--- src/rtl/alu_pkg.sv ---
// Shared opcode encodings, flag bundle and opcode helpers for the ALU result stage.
package alu_pkg;

    typedef logic [2:0] opcode_t;

    localparam opcode_t OPCODE_ADD = 3'b000;
    localparam opcode_t OPCODE_SUB = 3'b001;
    localparam opcode_t OPCODE_AND = 3'b010;
    localparam opcode_t OPCODE_OR  = 3'b011;
    localparam opcode_t OPCODE_XOR = 3'b100;
    localparam opcode_t OPCODE_SLL = 3'b101;
    localparam opcode_t OPCODE_SRL = 3'b110;
    localparam opcode_t OPCODE_SRA = 3'b111;

    typedef struct packed {
        logic zero;
        logic neg;
        logic is_shift;
    } alu_flags_t;

    // Only the left shift is reported as a shift; SRL/SRA are deliberately excluded.
    function automatic logic is_shift_op(input opcode_t op);
        return op == OPCODE_SLL;
    endfunction

endpackage

--- src/rtl/alu_skid_buf2.sv ---
// Two-entry FIFO skid buffer on a flat packed entry; entry visible one cycle after push.
// in_ready is a flop (low only while both entries are held), so out_ready never reaches in_ready.
module alu_skid_buf2 #(
    parameter int W = 8
) (
    input  logic         clk,
    input  logic         rst,
    input  logic         flush,
    input  logic         in_valid,
    output logic         in_ready,
    input  logic [W-1:0] in_data,
    output logic         out_valid,
    input  logic         out_ready,
    output logic [W-1:0] out_data
);

    logic [W-1:0] mem [2];
    logic         wr_ptr;
    logic         rd_ptr;
    logic [1:0]   count;
    logic [1:0]   count_next;
    logic         ready_q;
    logic         push;
    logic         pop;

    assign push      = in_valid & ready_q;
    assign pop       = out_valid & out_ready;
    assign out_valid = (count != 2'd0);
    assign in_ready  = ready_q;
    assign out_data  = mem[rd_ptr];

    always_comb begin
        count_next = count;
        if (flush) begin
            count_next = 2'd0;
        end else begin
            case ({push, pop})
                2'b10:   count_next = count + 2'd1;
                2'b01:   count_next = count - 2'd1;
                default: count_next = count;
            endcase
        end
    end

    always_ff @(posedge clk) begin
        if (rst) begin
            count   <= 2'd0;
            ready_q <= 1'b1;
            wr_ptr  <= 1'b0;
            rd_ptr  <= 1'b0;
            for (int i = 0; i < 2; i++) begin
                mem[i] <= '0;
            end
        end else begin
            count   <= count_next;
            ready_q <= (count_next < 2'd2);
            // A flush drops both the stored entries and any same-cycle push/pop.
            if (flush) begin
                wr_ptr <= 1'b0;
                rd_ptr <= 1'b0;
            end else begin
                if (push) begin
                    mem[wr_ptr] <= in_data;
                    wr_ptr      <= ~wr_ptr;
                end
                if (pop) begin
                    rd_ptr <= ~rd_ptr;
                end
            end
        end
    end

endmodule

--- src/rtl/alu_result_stage.sv ---
// Registers ALU results with opcode/tag and push-time flags, hands them to writeback in order.
// One cycle push-to-output when empty; in_ready is registered via a 2-entry skid buffer.
module alu_result_stage
    import alu_pkg::*;
#(
    parameter int WIDTH = 32,
    parameter int TAG_W = 4,
    parameter int CNT_W = 16
) (
    input  logic             clk,
    input  logic             rst,
    input  logic             flush,
    input  logic             in_valid,
    output logic             in_ready,
    input  logic [WIDTH-1:0] in_result,
    input  logic [2:0]       in_opcode,
    input  logic [TAG_W-1:0] in_tag,
    output logic             out_valid,
    input  logic             out_ready,
    output logic [WIDTH-1:0] out_result,
    output logic [2:0]       out_opcode,
    output logic [TAG_W-1:0] out_tag,
    output logic             out_zero,
    output logic             out_neg,
    output logic             out_is_shift,
    output logic [CNT_W-1:0] retired_cnt
);

    typedef struct packed {
        logic [WIDTH-1:0] result;
        opcode_t          opcode;
        logic [TAG_W-1:0] tag;
        alu_flags_t       flags;
    } entry_t;

    localparam int ENTRY_W = $bits(entry_t);

    entry_t     in_entry;
    entry_t     head;
    logic [ENTRY_W-1:0] head_bits;
    logic       pop;

    always_comb begin
        in_entry                = '0;
        in_entry.result         = in_result;
        in_entry.opcode         = in_opcode;
        in_entry.tag            = in_tag;
        in_entry.flags.zero     = (in_result == '0);
        in_entry.flags.neg      = in_result[WIDTH-1];
        in_entry.flags.is_shift = is_shift_op(in_opcode);
    end

    alu_skid_buf2 #(
        .W (ENTRY_W)
    ) u_buf (
        .clk       (clk),
        .rst       (rst),
        .flush     (flush),
        .in_valid  (in_valid),
        .in_ready  (in_ready),
        .in_data   (in_entry),
        .out_valid (out_valid),
        .out_ready (out_ready),
        .out_data  (head_bits)
    );

    assign head         = entry_t'(head_bits);
    assign out_result   = head.result;
    assign out_opcode   = head.opcode;
    assign out_tag      = head.tag;
    assign out_zero     = head.flags.zero;
    assign out_neg      = head.flags.neg;
    assign out_is_shift = head.flags.is_shift;

    assign pop = out_valid & out_ready;

    // A handshake that coincides with flush still left the stage, so it is counted.
    always_ff @(posedge clk) begin
        if (rst) begin
            retired_cnt <= '0;
        end else if (pop && (retired_cnt != {CNT_W{1'b1}})) begin
            retired_cnt <= retired_cnt + 1'b1;
        end
    end

endmodule

--- config.mk ---
export PLATFORM = ihp-sg13g2
export DESIGN_NAME = alu_result_stage
export DESIGN_NICKNAME = d
export VERILOG_FILES = /design/src/rtl/alu_pkg.sv /design/src/rtl/alu_skid_buf2.sv /design/src/rtl/alu_result_stage.sv
export SDC_FILE = /design/constraint.sdc
export NUM_CORES = 1
export LEC_CHECK = 0
export ABC_AREA = 1
export ABC_CLOCK_PERIOD_IN_PS = 1850
export BUFFER_PORTS_ARGS = -buffer_cell sg13g2_buf_2
export CORE_ASPECT_RATIO = 1.2
export CORE_UTILIZATION = 50
export CTS_CLUSTER_SIZE = 6
export DETAILED_ROUTE_END_ITERATION = 10
export PLACE_DENSITY_LB_ADDON = 0.08
export SKIP_LAST_GASP = 1
export SLEW_MARGIN = 10
export SYNTH_ARGS = -nofsm -noshare
export SYNTH_HDL_FRONTEND = slang
export SYNTH_SLANG_ARGS = --single-unit
--- constraint.sdc ---
create_clock -name clk -period 1.85 [get_ports clk]
set_input_delay 0.2775 -clock clk [delete_from_list [all_inputs] [get_ports clk]]
set_output_delay 0.2775 -clock clk [all_outputs]
set_load 0.02 [all_outputs]
# Word-level counts from Yosys, hierarchy flattened
# Memory sizes are Yosys's and may differ from the RTL's. A register that Yosys moved wholly into a read port is not among the register bits.
# Index checks and enable logic that the tools add are counted.
dict set report classes {
  add_sub_neg 3
  magnitude_cmp 1
  eq_ne 4
  mux 13
  bitwise_logic 4
  reduce_logical 5
}
# op count
set op_table {}
lappend op_table {{$mux W42} 1}
lappend op_table {{$reduce_or A42 Y1} 1}
lappend op_table {{$logic_not A32 Y1} 1}
lappend op_table {{$add A16 B1 Y16 const B} 1}
lappend op_table {{$ne A16 B16 Y1 const B} 1}
lappend op_table {{$mux W1} 10}
lappend op_table {{$pmux W2 S2} 1}
lappend op_table {{$eq A3 B3 Y1 const B} 1}
lappend op_table {{$add A2 B1 Y2 const B} 1}
lappend op_table {{$and A1 B1 Y1} 2}
lappend op_table {{$eq A2 B1 Y1 const B} 1}
lappend op_table {{$eq A2 B2 Y1 const B} 1}
lappend op_table {{$lt A2 B2 Y1 const B} 1}
lappend op_table {{$mux W2} 1}
lappend op_table {{$not A1 Y1} 2}
lappend op_table {{$reduce_bool A2 Y1} 1}
lappend op_table {{$reduce_or A2 Y1} 1}
lappend op_table {{$sub A2 B1 Y2 const B} 1}
lappend op_table {{$logic_and A1 B1 Y1} 1}
dict set report word_totals {
  register_bits 21
  mem_bits_rw 84
  elab_cells 36
  mem_count 1
}
# name depth width rd rd_clocked_by_memory_dff write_ports line
set mem_list {}
lappend mem_list {u_buf.mem 2 42 1 1 2 alu_skid_buf2.sv:17} ;# logic [W-1:0] mem [2];

# Longest topological paths before layout
# Gate-level depths: netlist of run 1.
dict set report depth {
  depth_word 7
  mapped_depth 13
  depth_no_buf 11
}

# Hierarchy
# From an unflattened synthesis of run 1, not the netlist that was laid out.
dict set report hier_totals {
  hier_cells 622
  hier_area_um2 9614.5
}
# module n_inst cells_per_inst area_per_inst_um2 seq_area_each_um2
set modules_own_cells {}
lappend modules_own_cells {alu_skid_buf2 1 488 7662.2 4409.0}
lappend modules_own_cells {alu_result_stage 1 134 1952.3 783.8}

# Worst setup path before layout of run 1
# Ideal clock, no wire load.
dict set report synth_timing {
  path_kind {reg2reg}
  startpoint {register retired_cnt[1]}
  endpoint {register retired_cnt[3]}
  arrival_time_ns 1.412
  required_time_ns 1.732
  path_slack_ns 0.320
  stages_incl_launch_ff 14
  n_path_buf 2
  cell_sequence {dfrbpq_1 > nand2_2 > nor3_2 > nand4_1 > nor3_2 > nand3_1 > nor3_2 > nand3_1 > buf_4 > nand2_2 > buf_8 > nand2_2 > nand2_1 > nor2_2}
}
dict set report synth_via {
  elab_chain_len 2
}
# element line
set synth_lines {}
lappend synth_lines {{start: declaration} alu_result_stage.sv:26} ;# output logic [CNT_W-1:0] retired_cnt
lappend synth_lines {{start signal: assignment} alu_result_stage.sv:82} ;# retired_cnt <= retired_cnt + 1'b1;
lappend synth_lines {{parallel branches: the longest is 2 deep, another holds $add A16 B1 Y16} -}
# Several ways; the timed one is not identified.
# A chain may end at the register's enable or synchronous reset.

# Worst setup path after layout of run 1
dict set report layout_timing {
  startpoint {register retired_cnt[1]}
  endpoint {register retired_cnt[7]}
}
# The elaborated chain is that of the path after synthesis.

==> reports/results.txt, run 1 <==
Netlist area before placement - 8892 sq um
Violations in the final reports - max-fanout violations
Sequence of cells on the critical path - nand2_2 -> nor3_2 -> nand4_1 -> nor3_2 -> nand3_1 -> nor3_2 -> nand3_1 -> buf_2 -> buf_1 -> nand2_1 -> nand2_1 -> a21oi_1
Final Non-Filler Cells - 759
Port-buffer cells - 103
Clock Skew - 0.005266 ns
Final standard cell area without fillers - 11,440 sq um
Setup bufs post-CTS - 0
Least-Margin Pin Slew - 0.3341 ns
Layout Utilization - 0.6556
Total GRT Usage - 0.08249
Number of antenna violations at the first check in global routing - 0
Post_cts resized - 0
Worst-path fanout max - 7
Pins over their fanout limit - 1
Count of final hold-check violations - 0
Max Used Layer - Metal4
Crit path buffers/inverters - 2
Number of iterations in the first detailed-routing pass - 4
Final period demand of the worst path - 1.683 ns
Antenna Diode Count - 0
Layout net count - 797
Number of pins with negative max-slew slack in the final report - 0
Max Cap Violations - 0
Worst hold slack - 0.1748 ns
Global-route congestion overflow total - 0
Initial core utilization - 0.5098
Clock transition at the register clock pins on the worst setup and hold paths after CTS - 0.03 ns
Pre-CTS WS - 0.2037 ns
Total via count after detailed routing - 3,921
Via-to-Cell Ratio - 5.166
Setup repair after global routing missed its margin - no
Detailed-routed wire length on Metal3 - 7084 microns
Core area - 17,440 sq um
Number of stages on the worst setup path - 12
Highest achievable clock rate - 594.4 MHz
Final setup violation count - 0
Mean Syn Cell Area - 17.27 sq um
Die Y - 181.1 microns
Data required time of the critical path - 2.02 ns
Post-Place Cells - 734
Biggest cell delay along the critical path - 0.21 ns
Placed wire-length estimate - 13,430 microns
Die area - 28,380 sq um
CP max stage cell - dfrbpq_1
Later-pin clock latency in the skew report - 0.30 ns
DR WL Metal4 - 270 microns
Slew margin rel. - 0.8667
Clock root buffer - buf_8
Routed wire length per instance - 22.39 microns
Growth of design area from synthesis to finish - 28.61%
Maximum VDD drop - 0.008904 V
Run status - complete, but fails checks
Cell variety after synth - 26
Leakage component of the power - 436.8 nW
IO Pins - 104
Number of buffers added by the clock tree synthesis step - 17
Type of the setup path with the least slack - reg -> reg
Setup tns final - 0 ns
Setup crit start kind - flop
Iter 0 DRT Violations - 147
Gate count of the mapped netlist - 515
Overall power of the completed layout - 5.392 mW
Count of nets left with antenna violations after detail routing - 0
Worst EP arrival - 1.85 ns
Largest buffer count on any clock path - 2
Row cnt - 38
Top_reg_cell synth - dfrbpq_1
Element type at the critical path end - flop
Hold Buf Count CTS - 0
Flip-flop and latch count after synthesis - 104
CTS tree - done
Post-layout worst setup margin - 0.1675 ns
Share of the yosys chip area belonging to registers - 0.5729
Cells on worst reg2reg path - 12
Most common cell type on the critical path - nor3_2
Max H-tree Level - 4
Area after DPL - 10,640 sq um
Pin count of the biggest net entering global routing - 17
Total of warnings raised by yosys - 1
Remaining design rule violation count - 0
Total power per unit cell area - 471.5 nW/um^2
Number of tap instances - 0
First-pass GRT wire length - 26,690 microns
Die width - 156.7 microns
Fraction of the cycle the final worst path needs - 0.9095
Share of post-route cells with drive strength above 1 - 0.2003
Hold Path Depth - 3
Number of global-route vias before repair - 4,155
TritonCTS sink count - 104
RePlAce Congestion - 0.4989
Metal2 layer wirelength in the final routing - 9641 microns
Layout filler cell count - 892
Hold/Removal Path Class - in -> reg
Sum of routed wire length over all layers - 17,000 microns
Cell family with the largest share of critical-path delay - simple AND/OR/NAND/NOR gates
worst reg2reg max path: stages (launching register included):
cell	delay [ns]
dfrbpq_1	0.21
nand2_2	0.09
nor3_2	0.12
nand4_1	0.17
nor3_2	0.11
nand3_1	0.13
nor3_2	0.12
nand3_1	0.13
buf_2	0.14
buf_1	0.13
nand2_1	0.08
nand2_1	0.06
a21oi_1	0.06
layer usage:
layer | vias up | global-route usage
Metal5 | - | 0
Metal4 | 0 | 0
Metal3 | 58 | 0.1223
Metal2 | 1719 | 0.2162
Metal1 | 2144 | -
state kept, by name, summed over array words and instances, names as in the netlist, named ones only:
signal and count:
retired_cnt 16, u_buf.mem 82, u_buf.in_ready 1, u_buf.rd_ptr 1, u_buf.wr_ptr 1, u_buf.count 2
cells in the final DEF (no fill, tap or decap):
cell type  synthesis  routed
buf_2              0     106
nand2_1          104     104
dfrbpq_1         104     104
tiehi              1     104
o21ai_1           86      86
inv_1             59      67
mux2_1            40      40
buf_1             23      36
buf_16             0      16
nor2_1            15      15
nand3_1           12      12
a21oi_1           10      10
nand2_2            9       9
nor4_1             8       8
a21oi_2            8       8
nand4_1            4       4
nor3_1             4       4
inv_2              4       4
nor3_2             4       4
xnor2_1            4       4
and2_1             3       3
a21o_1             2       2
nand2b_1           2       2
nor2_2             2       2
nor2b_1            2       2
buf_8              2       2
nor2b_2            1       1
area by class of cell:
class / instances / area, sq um / share of cell area
Inverter: 63 / 350.2 / 0.03062
Timing Repair Buffer: 143 / 1246 / 0.1090
Tie cell: 104 / 754.8 / 0.06600
Multi-Input combinational cell: 320 / 3197 / 0.2795
Clock inverter: 8 / 43.55 / 0.003808
Sequential cell: 104 / 5095 / 0.4455
Clock buffer: 17 / 749.3 / 0.06552
power by group:
group          internal [mW]  switching (mW)  total, mW
combinational          0.112           0.184      0.296
clock                   1.31           0.644       1.95
sequential              3.12          0.0210       3.14
path summary, 6_finish.rpt:
| kind | startpoint | to | slack, ns |
|---|---|---|---|
| setup / recovery | retired_cnt[1] | retired_cnt[7] | 0.17 |
| hold / removal | in_opcode[0] | u_buf.mem[0][0] | 0.17 |
| setup reg to reg | retired_cnt[1] | retired_cnt[7] | 0.17 |
| hold reg to reg | u_buf.mem[0][32] | u_buf.mem[0][32] | 0.29 |
cells by family (layout without fill, tap and decap cells):
kind of cell | count (synthesis) | count (layout) | synth area share
other | 1 | 104 | 0.0008162
AOI/OAI and AO/OA | 106 | 106 | 0.1139
muxes | 40 | 40 | 0.08162
DFF | 104 | 104 | 0.5729
and+or+nand+nor | 170 | 170 | 0.1575
buffers and inverters | 90 | 231 | 0.06672
xor gates and xnor gates | 4 | 4 | 0.006529
cell usage after synthesis, types with 8 or more instances:
library cell,n,area (sq um)
dfrbpq_1,104,5095
nand2_1,104,754.8
o21ai_1,86,780.2
inv_1,59,321.1
mux2_1,40,725.8
buf_1,23,166.9
nor2_1,15,108.9
nand3_1,12,108.9
a21oi_1,10,90.72
nand2_2,9,97.98
a21oi_2,8,116.1
nor4_1,8,87.09
(Power assumes the default switching activity.)
==> run 2: changes to the inputs <==
--- a/config.mk
+++ b/config.mk
@@ -9,10 +9,10 @@
 export ABC_CLOCK_PERIOD_IN_PS = 1850
 export BUFFER_PORTS_ARGS = -buffer_cell sg13g2_buf_2
 export CORE_ASPECT_RATIO = 1.2
-export CORE_UTILIZATION = 50
+export CORE_UTILIZATION = 45
 export CTS_CLUSTER_SIZE = 6
 export DETAILED_ROUTE_END_ITERATION = 10
-export PLACE_DENSITY_LB_ADDON = 0.08
+export PLACE_DENSITY = 0.78
 export SKIP_LAST_GASP = 1
 export SLEW_MARGIN = 10
 export SYNTH_ARGS = -nofsm -noshare
==> run 2 against run 1 <==
Against the previous run: the flow still finishes with violations (max-fanout violations); utilization shrank 5.9 points; clock skew about the same; power increased by 0.14%; critical endpoint is now retired_cnt[0]; largest power group unchanged.
==> reports/results.txt, run 2 (synthesis gave the netlist of run 1 again) <==
Clock transition at the register clock pins on the worst setup and hold paths after CTS - 0.03 ns
Worst hold slack - 0.1813 ns
Sequential share of power - 0.583
Share of power burned in the clock network - 0.362
Number of antenna violations at the first check in global routing - 0
Largest register by flop count - u_buf.mem
Maximum VDD drop - 0.01929 V
Remaining design rule violation count - 0
Leakage component of the power - 557.5 nW
Layout filler cell count - 1,003
Core area - 19,310 sq um
Setup crit start kind - flop
Initial core utilization - 0.4606
Power spent charging and discharging nets - 0.8568 mW
Pin count of the biggest net entering global routing - 17
Die width - 163.3 microns
Most common cell type on the critical path - nor3_2
Worst-path fanout max - 5
Sum of routed wire length over all layers - 17,890 microns
Run status - complete, but fails checks
Flip-flop count of the largest register after layout - 82
Data required time of the critical path - 2.02 ns
Die area - 30,870 sq um
Number of tap instances - 0
Antenna Diode Count - 0
Total power per unit cell area - 469.1 nW/um^2
Row cnt - 40
Pins over their fanout limit - 1
Fraction of the cycle the final worst path needs - 0.9913
Port-buffer cells - 103
Share of post-route cells with drive strength above 1 - 0.2105
Max Cap Violations - 0
Die Y - 189.0 microns
Area after DPL - 10,640 sq um
Leading cell types in the layout, fill and taps excluded - buf_2 (109), tiehi (104), nand2_1 (103)
Total GRT Usage - 0.07857
Growth of design area from synthesis to finish - 29.46%
Number of buffers added by the clock tree synthesis step - 17
Layout net count - 803
Setup repair after global routing missed its margin - yes
Final standard cell area without fillers - 11,510 sq um
Final period demand of the worst path - 1.834 ns
Largest registers - u_buf.mem (82), retired_cnt (16), u_buf.count (2)
Clock Skew - 0.005203 ns
Crit path buffers/inverters - 2
Placed wire-length estimate - 14,170 microns
Global-route congestion overflow total - 0
First-pass GRT wire length - 27,720 microns
Max H-tree Level - 4
Highest achievable clock rate - 545.3 MHz
Number of iterations in the first detailed-routing pass - 4
Combinational power share - 0.056
Total via count after detailed routing - 4,030
Via-to-Cell Ratio - 5.268
CTS tree - done
TritonCTS sink count - 104
Final setup violation count - 0
Worst EP arrival - 2.00 ns
Type of the setup path with the least slack - reg -> reg
Most common library cell in the layout ignoring fill and taps - buf_2
IO Pins - 104
Switching fraction of total power - 0.1587
Later-pin clock latency in the skew report - 0.29 ns
Routed wire length per instance - 23.38 microns
Violations in the final reports - max-fanout violations
Slew margin rel. - 0.8801
Layout Utilization - 0.5963
Count of final hold-check violations - 0
CP max stage cell - dfrbpq_2
Largest buffer count on any clock path - 2
Cell family with the largest share of critical-path delay - simple AND/OR/NAND/NOR gates
Number of pins with negative max-slew slack in the final report - 0
Count of nets left with antenna violations after detail routing - 0
Number of global-route vias before repair - 4,202
Least-Margin Pin Slew - 0.3008 ns
Hold/Removal Path Class - in -> reg
Element type at the critical path end - flop
Setup tns final - 0 ns
Internal - 4.543 mW
RePlAce Congestion - 0.5145
Sequence of cells on the critical path - nand2_2 -> nor3_2 -> nand4_1 -> nor3_2 -> nand3_1 -> nor3_2 -> nand3_1 -> buf_2 -> buf_1 -> nand2_1 -> nand2_1 -> a21oi_2
Biggest cell delay along the critical path - 0.20 ns
Clock root buffer - buf_8
Iter 0 DRT Violations - 225
run 2: changes by cell type in the layout (fill, tap and decap cells not counted), sizes merged:
cell  previous run  this run
buf            160       166
run 2: area by class of cell:
cell class                      instances  area (sq um)  area share
Sequential cell                       104          5098      0.4429
Multi-Input combinational cell        320          3206      0.2785
Timing Repair Buffer                  149          1310      0.1138
Tie cell                              104         754.8     0.06556
Clock buffer                           17         749.3     0.06509
Inverter                               63         350.2     0.03042
Clock inverter                          8         43.55    0.003782
run 2: tightest hold or removal path, cell delays in order:
cell and delay [ns]:
buf_2 0.06, inv_1 0.04, o21ai_1 0.06
run 2: power groups by stage:
stage / clock network (mW) / logic, mW / registers [mW]
6_report: 1.95 / 0.300 / 3.15
5_1_grt: 2.07 / 0.333 / 3.15
4_1_cts: 2.00 / 0.299 / 3.14
3_5_place_dp: 0 / 0.297 / 3.17
3_3_place_gp: 0 / 0.290 / 3.17
2_1_floorplan: 0 / 0.175 / 3.17
run 2: layer usage:
layer / routed length, microns / global-route usage / vias to the layer above
Metal1: - / - / 2151
Metal2: 9994 / 0.2069 / 1811
Metal3: 7480 / 0.1161 / 68
Metal4: 413 / 0 / 0
Metal5: 0 / 0 / -
run 2: repair_timing:
action	in CTS	in global routing
setup buffers	0	9
endpoints found under the setup margin	0	7
resized for setup	0	5
hold buffers	0	0
run 2: final timing paths:
kind / startpoint / to / slack, ns / cells past startpoint
worst min-delay path: in_tag[2] / u_buf.mem[0][5] / 0.18 / 3
worst max register to register: retired_cnt[0] / retired_cnt[0] / 0.02 / 12
worst max-delay path: retired_cnt[0] / retired_cnt[0] / 0.02 / 12
worst min register to register: u_buf.rd_ptr / u_buf.rd_ptr / 0.29 / 1
run 2: metrics by stage:
step,cells,setup WS (ns),total power [mW]
3_5_place_dp,731,0.04226,3.470
5_1_grt,765,-0.05302,5.547
2_1_floorplan,618,0.3200,3.344
6_report,765,0.01618,5.400
4_1_cts,756,0.03155,5.440
3_3_place_gp,731,0.2358,3.460
==> run 3: changes to the inputs <==
--- a/config.mk
+++ b/config.mk
@@ -6,7 +6,7 @@
 export NUM_CORES = 1
 export LEC_CHECK = 0
 export ABC_AREA = 1
-export ABC_CLOCK_PERIOD_IN_PS = 1850
+export ABC_CLOCK_PERIOD_IN_PS = 1950
 export BUFFER_PORTS_ARGS = -buffer_cell sg13g2_buf_2
 export CORE_ASPECT_RATIO = 1.2
 export CORE_UTILIZATION = 45
==> constraint.sdc (replaced) <==
create_clock -name clk -period 1.95 [get_ports clk]
set_input_delay 0.2925 -clock clk [delete_from_list [all_inputs] [get_ports clk]]
set_output_delay 0.2925 -clock clk [all_outputs]
set_load 0.02 [all_outputs]
==> run 3 against run 2 <==
Against the previous run: the run still ends with max-fanout violations unresolved; utilization decreased by 0.17 points; worst setup slack better by 0.082 ns; wire length is 1.1% lower; register-to-register slack better by 0.08 ns; sequential cell count stayed put; fmax down 0.95%; clock power decreased by 5%; sequential power is 5% lower; critical endpoint unchanged; highest routed layer unchanged.
==> reports/results.txt, run 3 (synthesis gave the netlist of run 1 again) <==
Run status - complete, but fails checks
Violations in the final reports - max-fanout violations
Number of iterations in the first detailed-routing pass - 4
Element type at the critical path end - flop
IO Pins - 104
Number of global-route vias before repair - 4,224
Die area - 30,870 sq um
Layout filler cell count - 1,023
Maximum VDD drop - 0.01125 V
Clock root buffer - buf_8
Origin of the critical flop-to-flop path - retired_cnt[1]
Area after DPL - 10,620 sq um
Leading cell types in the layout, fill and taps excluded - buf_2 (105), nand2_1 (104), tiehi (104)
Die width - 163.3 microns
Number of pins with negative max-slew slack in the final report - 0
Largest buffer count on any clock path - 2
Worst hold slack - 0.1942 ns
Leakage component of the power - 553.4 nW
Number of tap instances - 0
TritonCTS sink count - 104
Total GRT Usage - 0.07834
Largest register by flop count - u_buf.mem
Max Cap Violations - 0
Count of nets left with antenna violations after detail routing - 0
Remaining design rule violation count - 0
Largest registers - u_buf.mem (82), retired_cnt (16), u_buf.count (2)
Slew margin rel. - 0.8471
Most common library cell in the layout ignoring fill and taps - buf_2
Biggest cell delay along the critical path - 0.20 ns
Number of buffers added by the clock tree synthesis step - 17
Placed wire-length estimate - 13,920 microns
Least-Margin Pin Slew - 0.3833 ns
Post-Place Cells - 731
Layout net count - 803
Row cnt - 40
Highest achievable clock rate - 540.1 MHz
Pin count of the biggest net entering global routing - 17
Worst-path fanout max - 4
Worst EP arrival - 2.02 ns
Fraction of the cycle the final worst path needs - 0.9494
Most common cell type on the critical path - nor3_2
Iter 0 DRT Violations - 204
Growth of design area from synthesis to finish - 29.10%
Later-pin clock latency in the skew report - 0.29 ns
Cells on worst reg2reg path - 12
DR WL Metal4 - 293 microns
Max H-tree Level - 4
Setup crit start kind - flop
Final Non-Filler Cells - 765
First-pass GRT wire length - 27,650 microns
Routed wire length per instance - 23.13 microns
Sum of routed wire length over all layers - 17,690 microns
Data required time of the critical path - 2.11 ns
Antenna Diode Count - 0
Critical path destination - retired_cnt[0]
Via-to-Cell Ratio - 5.213
CTS tree - done
Hold Buf Count CTS - 0
Port-buffer cells - 103
Number of antenna violations at the first check in global routing - 0
Metal2 layer wirelength in the final routing - 9978 microns
Total power per unit cell area - 446.8 nW/um^2
Count of final hold-check violations - 0
Clock Skew - 0.005045 ns
Detailed-routed wire length on Metal3 - 7419 microns
Pins over their fanout limit - 1
Total via count after detailed routing - 3,988
Destination of the worst register-to-register timing path - retired_cnt[0]
Share of post-route cells with drive strength above 1 - 0.1987
Initial core utilization - 0.4606
Flip-flop count of the largest register after layout - 82
Slack of the worst reg-to-reg path - 0.1 ns
Final standard cell area without fillers - 11,480 sq um
Die Y - 189.0 microns
Crit path launch - retired_cnt[1]
Global-route congestion overflow total - 0
Final setup violation count - 0
CP max stage cell - dfrbpq_2
Sequence of cells on the critical path - nand2_2 -> nor3_2 -> nand4_1 -> nor3_2 -> nand3_1 -> nor3_2 -> nand3_1 -> buf_1 -> buf_1 -> nand2_1 -> nand2_1 -> a21oi_2
Hold/Removal Path Class - in -> reg
Core area - 19,310 sq um
RePlAce Congestion - 0.5109
Final period demand of the worst path - 1.851 ns
Type of the setup path with the least slack - reg -> reg
Clock transition at the register clock pins on the worst setup and hold paths after CTS - 0.03 ns
==> run 3: cell types whose count changed in the layout (fill, tap and decap cells not counted) <==
cell,change
buf_2,-4
buf_1,+6
a21oi_2,-1
dfrbpq_2,-1
nand2_1,+1
a21oi_1,+1
buf_4,-2
dfrbpq_1,+1
nand2_2,-1
==> run 3: how the worst min path moves through the flow <==
stage,cells past startpoint,start,endpoint
6_report,3,in_opcode[0],u_buf.mem[0][0]
5_1_grt,3,in_result[10],u_buf.mem[0][20]
4_1_cts,3,in_tag[2],u_buf.mem[0][5]
3_5_place_dp,1,u_buf.rd_ptr,flop
3_3_place_gp,1,u_buf.rd_ptr,u_buf.rd_ptr
2_1_floorplan,1,u_buf.rd_ptr,flop
==> run 3: area by class of cell <==
| class | instances | area, sq um | share of cell area |
|---|---|---|---|
| inverters | 63 | 350.2 | 0.03050 |
| flip-flops and latches | 104 | 5097 | 0.4440 |
| tie cells | 104 | 754.8 | 0.06575 |
| clock buffers | 17 | 749.3 | 0.06528 |
| clock inverters | 8 | 43.55 | 0.003793 |
| multi-input cells | 320 | 3197 | 0.2785 |
| repair buffers | 149 | 1288 | 0.1122 |
==> run 3: per-layer routing <==
layer | track usage | vias up | part of all wire
Metal5 | 0 | - | 0
Metal4 | 0 | 0 | 0.017
Metal3 | 0.1174 | 74 | 0.42
Metal2 | 0.2043 | 1764 | 0.56
Metal1 | - | 2150 | -
==> run 3: repair_timing <==
item | CTS | global route
setup buffers | 0 | 9
gates resized for setup | 0 | 2
endpoints found under the setup margin | 0 | 11
==> run 3: through the flow <==
step	utilization	power [mW]	setup slack (ns)	setup TNS, ns
4_1_cts	0.5911	5.155	0.1755	0
3_3_place_gp	0.5500	3.282	0.2808	0
3_5_place_dp	0.5500	3.291	0.1865	0
2_1_floorplan	-	3.172	0.4200	0
6_report	0.5946	5.129	0.09864	0
5_1_grt	0.5946	5.269	-0.03393	-0.04950
==> run 3: critical path, delay by kind of cell (launching register included) <==
family | cells | cell delay (ns)
AO/OA/AOI/OAI | 1 | 0.07
flip-flops | 1 | 0.20
AND/OR/NAND/NOR | 9 | 1.25
buffers and inverters | 2 | 0.20
==> run 3: power breakdown <==
part | internal [mW] | switching [mW]
sequential | 2.96 | 0.0201
clock | 1.24 | 0.623
combinational | 0.105 | 0.178
